[src/rtl/autoconfig_pkg.sv]
// Shared constants, state encodings and size decoding for the Zorro II AutoConfig host.
package autoconfig_pkg;

   // A23:A1 of $E80000; nibble n of the config ROM sits at word offset n
   localparam logic [22:0] AC_BASE_ADDR  = 23'h740000;
   localparam logic [4:0]  NIB_TYPE      = 5'd0;
   localparam logic [4:0]  NIB_PRODUCT   = 5'd2;
   localparam logic [4:0]  NIB_MFG       = 5'd8;
   localparam logic [4:0]  NIB_SERIAL    = 5'd12;
   localparam logic [6:0]  AC_BASE_REG   = 7'h24;
   localparam logic [6:0]  AC_SHUTUP_REG = 7'h26;
   localparam logic [3:0]  AC_FIRST_SLOT = 4'd2;
   localparam logic [4:0]  AC_SLOT_LIMIT = 5'd10;

   localparam logic [2:0]  SZ_8M = 3'b000;
   localparam logic [2:0]  SZ_2M = 3'b110;
   localparam logic [2:0]  SZ_4M = 3'b111;

   typedef enum logic [2:0] {
      StIdle, StReadRom, StDecide, StWrite, StReport, StFinish
   } acState_e;

   typedef enum logic [2:0] {
      BusIdle, BusC0, BusC1, BusC2, BusWait, BusC3, BusC4, BusC5
   } busState_e;

   // 1M slots occupied by a board; 0 means it can never fit the 2M-10M window
   function automatic logic [3:0] slotsFor(input logic [2:0] sizeCode);
      case (sizeCode)
         SZ_8M:   slotsFor = 4'd0;
         SZ_2M:   slotsFor = 4'd2;
         SZ_4M:   slotsFor = 4'd4;
         default: slotsFor = 4'd1;
      endcase
   endfunction

endpackage

[src/rtl/autoconfig_master_if.sv]
// 68000-style nibble bus between the AutoConfig host and the board chain.
interface autoconfig_master_if;
   logic        AS_n;
   logic        UDS_n;
   logic        RW;
   logic [22:0] ADDRESS;
   logic [3:0]  DATA_OUT;
   logic        DATA_OE;
   logic [3:0]  DATA_IN;
   logic        DTACK_n;

   modport master (
      output AS_n, UDS_n, RW, ADDRESS, DATA_OUT, DATA_OE,
      input  DATA_IN, DTACK_n
   );

   modport slave (
      input  AS_n, UDS_n, RW, ADDRESS, DATA_OUT, DATA_OE,
      output DATA_IN, DTACK_n
   );
endinterface

[src/rtl/m68k_bus_cycle.sv]
// Single 68000 bus cycle engine: strobe sequencing, DTACK synchroniser and DTACK timeout.
module m68k_bus_cycle
   import autoconfig_pkg::*;
#(
   parameter int unsigned DTACK_TIMEOUT = 255
) (
   input  logic        CLK,
   input  logic        RESET_n,
   input  logic        req,
   input  logic        rw,
   input  logic [22:0] addr,
   input  logic [3:0]  wdata,
   output logic        ack,
   output logic        timedOut,
   output logic [3:0]  rdata,
   autoconfig_master_if.master bus
);

   localparam logic [7:0] WaitLimit = 8'(DTACK_TIMEOUT - 1);

   busState_e  state;
   logic       dtackMeta;
   logic       dtackSync;
   logic [7:0] waitCnt;

   // Asynchronous reset returns the strobes high immediately, even mid-cycle
   always_ff @(posedge CLK or negedge RESET_n) begin
      if (!RESET_n) begin
         state        <= BusIdle;
         bus.AS_n     <= 1'b1;
         bus.UDS_n    <= 1'b1;
         bus.RW       <= 1'b1;
         bus.ADDRESS  <= '0;
         bus.DATA_OUT <= '0;
         bus.DATA_OE  <= 1'b0;
         dtackMeta    <= 1'b1;
         dtackSync    <= 1'b1;
         waitCnt      <= '0;
         ack          <= 1'b0;
         timedOut     <= 1'b0;
         rdata        <= '0;
      end else begin
         dtackMeta <= bus.DTACK_n;
         dtackSync <= dtackMeta;
         ack       <= 1'b0;
         case (state)
            BusIdle: begin
               if (req) begin
                  bus.ADDRESS  <= addr;
                  bus.RW       <= rw;
                  bus.DATA_OUT <= rw ? 4'h0 : wdata;
                  bus.DATA_OE  <= !rw;
                  timedOut     <= 1'b0;
                  state        <= BusC0;
               end
            end
            BusC0: begin
               bus.AS_n <= 1'b0;
               state    <= BusC1;
            end
            BusC1: begin
               bus.UDS_n <= 1'b0;
               state     <= BusC2;
            end
            BusC2: begin
               waitCnt <= '0;
               state   <= BusWait;
            end
            BusWait: begin
               if (!dtackSync) begin
                  state <= BusC3;
               end else if (waitCnt == WaitLimit) begin
                  bus.AS_n  <= 1'b1;
                  bus.UDS_n <= 1'b1;
                  timedOut  <= 1'b1;
                  state     <= BusC4;
               end else begin
                  waitCnt <= waitCnt + 8'd1;
               end
            end
            BusC3: begin
               rdata     <= bus.DATA_IN;
               bus.AS_n  <= 1'b1;
               bus.UDS_n <= 1'b1;
               state     <= BusC4;
            end
            BusC4: begin
               bus.ADDRESS  <= '0;
               bus.RW       <= 1'b1;
               bus.DATA_OUT <= '0;
               bus.DATA_OE  <= 1'b0;
               state        <= BusC5;
            end
            BusC5: begin
               ack   <= 1'b1;
               state <= BusIdle;
            end
            default: state <= BusIdle;
         endcase
      end
   end

endmodule

[src/rtl/autoconfig_master.sv]
// Zorro II AutoConfig host: reads each board's nibble ROM, assigns a 1M base or shuts it up.
// Optional feature AUTOCONFIG_SERIAL_EN: also reads nibbles 12-19 onto CFG_SERIAL.
module autoconfig_master
   import autoconfig_pkg::*;
#(
   parameter int unsigned MAX_BOARDS    = 8,
   parameter int unsigned DTACK_TIMEOUT = 255
) (
   input  logic        CLK,
   input  logic        RESET_n,
   input  logic        START,
   autoconfig_master_if.master bus,
   output logic        CFG_VALID,
   output logic [15:0] CFG_MFG,
   output logic [7:0]  CFG_PRODUCT,
   output logic [3:0]  CFG_BASE,
   output logic [31:0] CFG_SERIAL,
   output logic [3:0]  BOARD_COUNT,
   output logic        BUSY,
   output logic        DONE
);

   localparam logic [3:0] MaxCount = 4'(MAX_BOARDS);
`ifdef AUTOCONFIG_SERIAL_EN
   localparam logic [4:0] NibLast = NIB_SERIAL + 5'd7;
   logic [31:0] serial;
`else
   localparam logic [4:0] NibLast = NIB_SERIAL - 5'd1;
   assign CFG_SERIAL = '0;
`endif

   acState_e    state;
   logic        busReq;
   logic        busRw;
   logic [22:0] busAddr;
   logic [3:0]  busWdata;
   logic        busAck;
   logic        busTimedOut;
   logic [3:0]  busRdata;
   logic        waitAck;
   logic [4:0]  nib;
   logic        faulty;
   logic [2:0]  sizeCode;
   logic [7:0]  product;
   logic [15:0] mfg;
   logic [3:0]  nextBase;
   logic [3:0]  assignedBase;

   logic [3:0]  slots;
   logic [4:0]  aligned;
   logic [4:0]  placedEnd;
   logic        fits;

   m68k_bus_cycle #(
      .DTACK_TIMEOUT(DTACK_TIMEOUT)
   ) u_busCycle (
      .CLK     (CLK),
      .RESET_n (RESET_n),
      .req     (busReq),
      .rw      (busRw),
      .addr    (busAddr),
      .wdata   (busWdata),
      .ack     (busAck),
      .timedOut(busTimedOut),
      .rdata   (busRdata),
      .bus     (bus)
   );

   // Natural alignment: a board is placed on a multiple of its own slot count
   always_comb begin
      slots   = slotsFor(sizeCode);
      aligned = {1'b0, nextBase};
      if (slots == 4'd2) begin
         aligned = ({1'b0, nextBase} + 5'd1) & 5'b11110;
      end else if (slots == 4'd4) begin
         aligned = ({1'b0, nextBase} + 5'd3) & 5'b11100;
      end
      placedEnd = aligned + {1'b0, slots};
      fits      = !faulty && (slots != 4'd0) && (placedEnd <= AC_SLOT_LIMIT);
   end

   always_ff @(posedge CLK or negedge RESET_n) begin
      if (!RESET_n) begin
         state        <= StIdle;
         busReq       <= 1'b0;
         busRw        <= 1'b1;
         busAddr      <= '0;
         busWdata     <= '0;
         waitAck      <= 1'b0;
         nib          <= '0;
         faulty       <= 1'b0;
         sizeCode     <= '0;
         product      <= '0;
         mfg          <= '0;
         nextBase     <= AC_FIRST_SLOT;
         assignedBase <= '0;
         CFG_VALID    <= 1'b0;
         CFG_MFG      <= '0;
         CFG_PRODUCT  <= '0;
         CFG_BASE     <= '0;
         BOARD_COUNT  <= '0;
         BUSY         <= 1'b0;
         DONE         <= 1'b0;
`ifdef AUTOCONFIG_SERIAL_EN
         serial       <= '0;
         CFG_SERIAL   <= '0;
`endif
      end else begin
         busReq    <= 1'b0;
         CFG_VALID <= 1'b0;
         case (state)
            StIdle: begin
               if (START) begin
                  BUSY        <= 1'b1;
                  DONE        <= 1'b0;
                  BOARD_COUNT <= '0;
                  nextBase    <= AC_FIRST_SLOT;
                  nib         <= NIB_TYPE;
                  faulty      <= 1'b0;
                  waitAck     <= 1'b0;
                  state       <= StReadRom;
               end
            end
            StReadRom: begin
               if (!waitAck) begin
                  busReq  <= 1'b1;
                  busRw   <= 1'b1;
                  busAddr <= AC_BASE_ADDR + {18'd0, nib};
                  waitAck <= 1'b1;
               end else if (busAck) begin
                  waitAck <= 1'b0;
                  if (busTimedOut) begin
                     // Silence at nibble 0 means the chain is exhausted
                     if (nib == NIB_TYPE) begin
                        state <= StFinish;
                     end else begin
                        faulty <= 1'b1;
                        state  <= StDecide;
                     end
                  end else begin
                     if (nib == NIB_TYPE + 5'd1) begin
                        sizeCode <= busRdata[2:0];
                     end
                     if (nib >= NIB_PRODUCT && nib <= NIB_PRODUCT + 5'd1) begin
                        product <= {product[3:0], ~busRdata};
                     end
                     if (nib >= NIB_MFG && nib <= NIB_MFG + 5'd3) begin
                        mfg <= {mfg[11:0], ~busRdata};
                     end
`ifdef AUTOCONFIG_SERIAL_EN
                     if (nib >= NIB_SERIAL) begin
                        serial <= {serial[27:0], ~busRdata};
                     end
`endif
                     if (nib == NIB_TYPE && busRdata[3:2] != 2'b11) begin
                        state <= StFinish;
                     end else if (nib == NibLast) begin
                        state <= StDecide;
                     end else begin
                        nib <= nib + 5'd1;
                     end
                  end
               end
            end
            StDecide: begin
               if (fits) begin
                  busAddr      <= AC_BASE_ADDR + {16'd0, AC_BASE_REG};
                  busWdata     <= aligned[3:0];
                  assignedBase <= aligned[3:0];
                  nextBase     <= placedEnd[3:0];
               end else begin
                  busAddr      <= AC_BASE_ADDR + {16'd0, AC_SHUTUP_REG};
                  busWdata     <= 4'h0;
                  assignedBase <= 4'h0;
               end
               state <= StWrite;
            end
            StWrite: begin
               if (!waitAck) begin
                  busReq  <= 1'b1;
                  busRw   <= 1'b0;
                  waitAck <= 1'b1;
               end else if (busAck) begin
                  waitAck <= 1'b0;
                  state   <= StReport;
               end
            end
            StReport: begin
               CFG_VALID   <= 1'b1;
               CFG_MFG     <= mfg;
               CFG_PRODUCT <= product;
               CFG_BASE    <= assignedBase;
`ifdef AUTOCONFIG_SERIAL_EN
               CFG_SERIAL  <= serial;
`endif
               BOARD_COUNT <= BOARD_COUNT + 4'd1;
               faulty      <= 1'b0;
               nib         <= NIB_TYPE;
               state       <= (BOARD_COUNT + 4'd1 == MaxCount) ? StFinish : StReadRom;
            end
            StFinish: begin
               DONE  <= 1'b1;
               BUSY  <= 1'b0;
               state <= StIdle;
            end
            default: state <= StIdle;
         endcase
      end
   end

endmodule

[src/flat_wrapper.sv]
// flat-port wrapper written by rule: the top's interface ports become plain ports
module autoconfig_master_flat import autoconfig_pkg::*;
#(
   parameter int unsigned MAX_BOARDS    = 8,
   parameter int unsigned DTACK_TIMEOUT = 255
)
  (CLK, RESET_n, START, CFG_VALID, CFG_MFG, CFG_PRODUCT, CFG_BASE, CFG_SERIAL, BOARD_COUNT, BUSY, DONE, bus_AS_n, bus_UDS_n, bus_RW, bus_ADDRESS, bus_DATA_OUT, bus_DATA_OE, bus_DATA_IN, bus_DTACK_n);
  autoconfig_master_if bus_i ();
  input  logic CLK;
  input  logic RESET_n;
  input  logic START;
  output logic CFG_VALID;
  output logic [15:0] CFG_MFG;
  output logic [7:0] CFG_PRODUCT;
  output logic [3:0] CFG_BASE;
  output logic [31:0] CFG_SERIAL;
  output logic [3:0] BOARD_COUNT;
  output logic BUSY;
  output logic DONE;
  output wire logic [$bits(bus_i.AS_n)-1:0] bus_AS_n;
  output wire logic [$bits(bus_i.UDS_n)-1:0] bus_UDS_n;
  output wire logic [$bits(bus_i.RW)-1:0] bus_RW;
  output wire logic [$bits(bus_i.ADDRESS)-1:0] bus_ADDRESS;
  output wire logic [$bits(bus_i.DATA_OUT)-1:0] bus_DATA_OUT;
  output wire logic [$bits(bus_i.DATA_OE)-1:0] bus_DATA_OE;
  input wire logic [$bits(bus_i.DATA_IN)-1:0] bus_DATA_IN;
  input wire logic [$bits(bus_i.DTACK_n)-1:0] bus_DTACK_n;
  assign bus_AS_n = bus_i.AS_n;
  assign bus_UDS_n = bus_i.UDS_n;
  assign bus_RW = bus_i.RW;
  assign bus_ADDRESS = bus_i.ADDRESS;
  assign bus_DATA_OUT = bus_i.DATA_OUT;
  assign bus_DATA_OE = bus_i.DATA_OE;
  assign bus_i.DATA_IN = bus_DATA_IN;
  assign bus_i.DTACK_n = bus_DTACK_n;
  autoconfig_master #(.MAX_BOARDS(MAX_BOARDS), .DTACK_TIMEOUT(DTACK_TIMEOUT)) u_core (.CLK(CLK), .RESET_n(RESET_n), .START(START), .bus(bus_i), .CFG_VALID(CFG_VALID), .CFG_MFG(CFG_MFG), .CFG_PRODUCT(CFG_PRODUCT), .CFG_BASE(CFG_BASE), .CFG_SERIAL(CFG_SERIAL), .BOARD_COUNT(BOARD_COUNT), .BUSY(BUSY), .DONE(DONE));
endmodule
[config.mk]
export PLATFORM = asap7
export DESIGN_NAME = autoconfig_master_flat
export DESIGN_NICKNAME = d
export VERILOG_FILES = /design/src/rtl/autoconfig_pkg.sv /design/src/rtl/autoconfig_master_if.sv /design/src/rtl/m68k_bus_cycle.sv /design/src/rtl/autoconfig_master.sv /design/src/flat_wrapper.sv
export SDC_FILE = /design/constraint.sdc
export NUM_CORES = 1
export LEC_CHECK = 0
export BUFFER_PORTS_ARGS = -buffer_cell BUFx2_ASAP7_75t_R
export CAP_MARGIN = 20
export CORE_UTILIZATION = 35
export CORNER = TC
export CTS_CLUSTER_SIZE = 10
export DETAILED_ROUTE_END_ITERATION = 6
export GPL_ROUTABILITY_DRIVEN = 0
export SYNTH_ARGS = -nofsm -noshare
export SYNTH_HDL_FRONTEND = slang
export SYNTH_SLANG_ARGS = --single-unit
[constraint.sdc]
# times in ps, capacitances in fF
create_clock -name CLK -period 560 [get_ports CLK]
set_clock_uncertainty 15 [all_clocks]
set_input_delay 0 -clock CLK [delete_from_list [all_inputs] [get_ports CLK]]
set_output_delay 0 -clock CLK [all_outputs]
set_load 0.5 [all_outputs]
==> flow_metrics.env <==
export IMPL_path_max_fanout=10
export IMPL_num_rows=59
export IMPL_p_sw_uw=117
export IMPL_pwr_share_seq_pct=32.3
export IMPL_totalWireLength_um=1650
export IMPL_ant_nets=0
export IMPL_fill_cells=1358
export IMPL_synth_seq_area_share_pct=50.6
export IMPL_grt_overflow=0
export IMPL_die_x_um=18.2
export IMPL_avgSynthCellArea_um2=0.144
export IMPL_routedWlPerCell_um=1.69
export IMPL_max_slew_margin_rel_pct=27.8
export IMPL_clock_path_buffers=2
export IMPL_swShare_pct=25.9
export IMPL_area_delta_synth_final_pct=18.6
export IMPL_remaining_drc_errors=0
export IMPL_finalCoreUtilization_pct=42.4
export IMPL_syn_inst=638
export IMPL_htree_levels=4
export IMPL_io_buffers=60
export IMPL_critPathKind="reg2reg"
export IMPL_grt_pass1_vias=5566
export IMPL_maxCapViolCount=0
export IMPL_dieArea_um2=332
export IMPL_clockRootBuffer="BUFx4"
export IMPL_synth_seq_cells=123
export IMPL_place_inst=906
export IMPL_ios=106
export IMPL_start_util_pct=35.7
export IMPL_comb_power_share_pct=3.8
export IMPL_clk_latency_ps=85
export IMPL_crit_required_ps=607
export IMPL_nNetsFinal=852
export IMPL_p_int_uw=334
export IMPL_cellLeakagePower_nw=87.5
export IMPL_rsz0062_at_grt="no"
export IMPL_p_per_area_nw_per_um2=4130
export IMPL_min_path_type="in2async"
export IMPL_fin_tns_setup_ps=0
export IMPL_diodes=0
export IMPL_tightest_slew_ps=231
export IMPL_cts_resized_gates=0
export IMPL_place_ws_ps=86.2
export IMPL_cts_tree="built"
export IMPL_slew_violations=0
export IMPL_first_pass_iters=2
export IMPL_fmaxAchievable_ghz=2.10
export IMPL_path_clk_slew_ps=14
export IMPL_async_flop_share_pct=100
export IMPL_arrival_ps=524
export IMPL_dp_hpwl_um=1170
export IMPL_viasPerCell=6.17
export IMPL_synth_cell_types=44
export IMPL_worst_ir_drop_vdd_mv=1.95
export IMPL_cts_sinks=123
export IMPL_critPathLaunch="u_core.sizeCode[0]"
export IMPL_synth_cell_area_um2=92.2
export IMPL_hold_viol=0
export IMPL_finalCritPeriodShare_pct=85.2
export IMPL_ys_warn_count=1
export IMPL_p_clk_share_pct=63.9
export IMPL_core_area_um2=258
export IMPL_min_period_ps=477
export IMPL_setup_violations=0
export IMPL_outcome="finished clean"
export IMPL_die_h_um=18.2
export IMPL_vias=6000
export IMPL_fin_hold_ws_ps=0.324
export IMPL_postCtsSetupBuffers=0
export IMPL_layout_cells_non_filler=973
export IMPL_reg2reg_depth=9
export IMPL_end_kind="flip-flop"
export IMPL_ys_flop_type="DFFASRHQNx1"
export IMPL_final_cell_mix="DFFASRHQNx1 (123), TIEHIx1 (123), BUFx2 (98)"
export IMPL_drt_iter0_drc=171
export IMPL_ctsHoldBuffers=35
export IMPL_startpoint_type="flip-flop"
export IMPL_r2r_slack_ps=83
export IMPL_grt_max_degree=52
export IMPL_track_usage_pct=6.23
export IMPL_cts_inserted_buffers=17
export IMPL_worst_slack_ps=82.8
export IMPL_grt_first_pass_wirelength_um=2690
export IMPL_layout_drive_gt1_share_pct=26.3
export IMPL_r2r_start="u_core.sizeCode[0]"
export IMPL_r2r_end="u_core.nextBase[0]"
Yosys cell counts (all sizes together) (8+ instances only):
master       n  area (um^2)
DFFASRHQN  123         46.6
INV         91         4.01
BUF         80         6.30
NAND2       48         4.20
OA21        47         4.80
AO21        42         3.67
AND3        35         3.06
OR3         31         2.73
NOR2        22         1.92
AOI21       20         2.33
OAI21       17         1.98
AND2        12         1.11
OAI22       12         1.75
OR2         10        0.962
OR4          8        0.816
per-layer routing:
layer  vias up  routed length (um)  GRT usage [%]
M1        2284                   -              -
M4          76                 135           2.20
M3         293                 799           11.9
M7           -                   0              0
M6           0                   0              0
M2        3347                 648           14.5
M5           0                  64           2.20
power by group through the flow:
stage | clock [mW] | sequential [mW] | combinational [mW]
6_report | 0.288 | 0.146 | 0.0172
5_1_grt | 0.301 | 0.146 | 0.0191
4_1_cts | 0.292 | 0.146 | 0.0168
3_5_place_dp | 0 | 0.149 | 0.0136
3_3_place_gp | 0 | 0.149 | 0.0135
2_1_floorplan | 0 | 0.149 | 0.0123
critical path: stages, from the launching register on:
cell and delay (ps):
DFFASRHQNx1 95, MAJx2 51, NOR3x2 23, NOR2x1 21, INVx1 16, FAx1 73
OR4x1 58, NAND3x2 35, AO33x2 38, AO32x2 29
logic make-up after synthesis:
kind of cell | after synthesis | synth area share [%]
flops | 123 | 50.6
fa+ha+maj | 2 | 0.364
compound gates | 154 | 18.3
xor+xnor | 7 | 1.22
simple gates | 179 | 18.3
other cells | 2 | 0.0949
buf+inv | 171 | 11.2
worst max path at each step:
| stage | to | slack (ps) | depth (start not counted) |
|---|---|---|---|
| floorplan | u_core.nextBase[0] | 137 | 10 |
| global placement | u_core.nextBase[0] | 93 | 9 |
| detailed placement | u_core.nextBase[0] | 86 | 9 |
| CTS | u_core.nextBase[0] | 84 | 9 |
| global route | u_core.nextBase[0] | 67 | 9 |
| finish | u_core.nextBase[0] | 83 | 9 |
state kept, by name, summed over array words and instances, names as in the netlist, 3 cells and up:
signal and count:
u_core.CFG_PRODUCT 8, u_core.u_busCycle.state 3, u_core.mfg 16, u_core.state 3, u_core.CFG_MFG 16, u_core.product 8
u_core.busWdata 4, u_core.u_busCycle.rdata 4, u_core.u_busCycle.bus.ADDRESS 7, u_core.nextBase 4, u_core.sizeCode 3, u_core.busAddr 7
u_core.BOARD_COUNT 4, u_core.u_busCycle.bus.DATA_OUT 4, u_core.u_busCycle.waitCnt 8, u_core.CFG_BASE 4, u_core.nib 5
cell type report:
cell class / count / area [um^2] / share of cell area (%)
Tie cell: 168 / 7.35 / 6.72
Multi-Input combinational cell: 342 / 35.1 / 32.2
Clock inverter: 3 / 0.248 / 0.227
Tap cell: 118 / 3.44 / 3.15
Clock buffer: 28 / 5.10 / 4.67
Timing Repair Buffer: 100 / 7.36 / 6.74
Inverter: 91 / 4.02 / 3.68
Sequential cell: 123 / 46.6 / 42.7
stage by stage:
| stage | cell area [um^2] | total power, mW |
|---|---|---|
| floorplan | 99.4 | 0.161 |
| global route | 109 | 0.466 |
| finish | 109 | 0.451 |
| detailed placement | 101 | 0.163 |
| CTS | 109 | 0.455 |
| global placement | 101 | 0.163 |
Power figures use the tool's default switching activity.
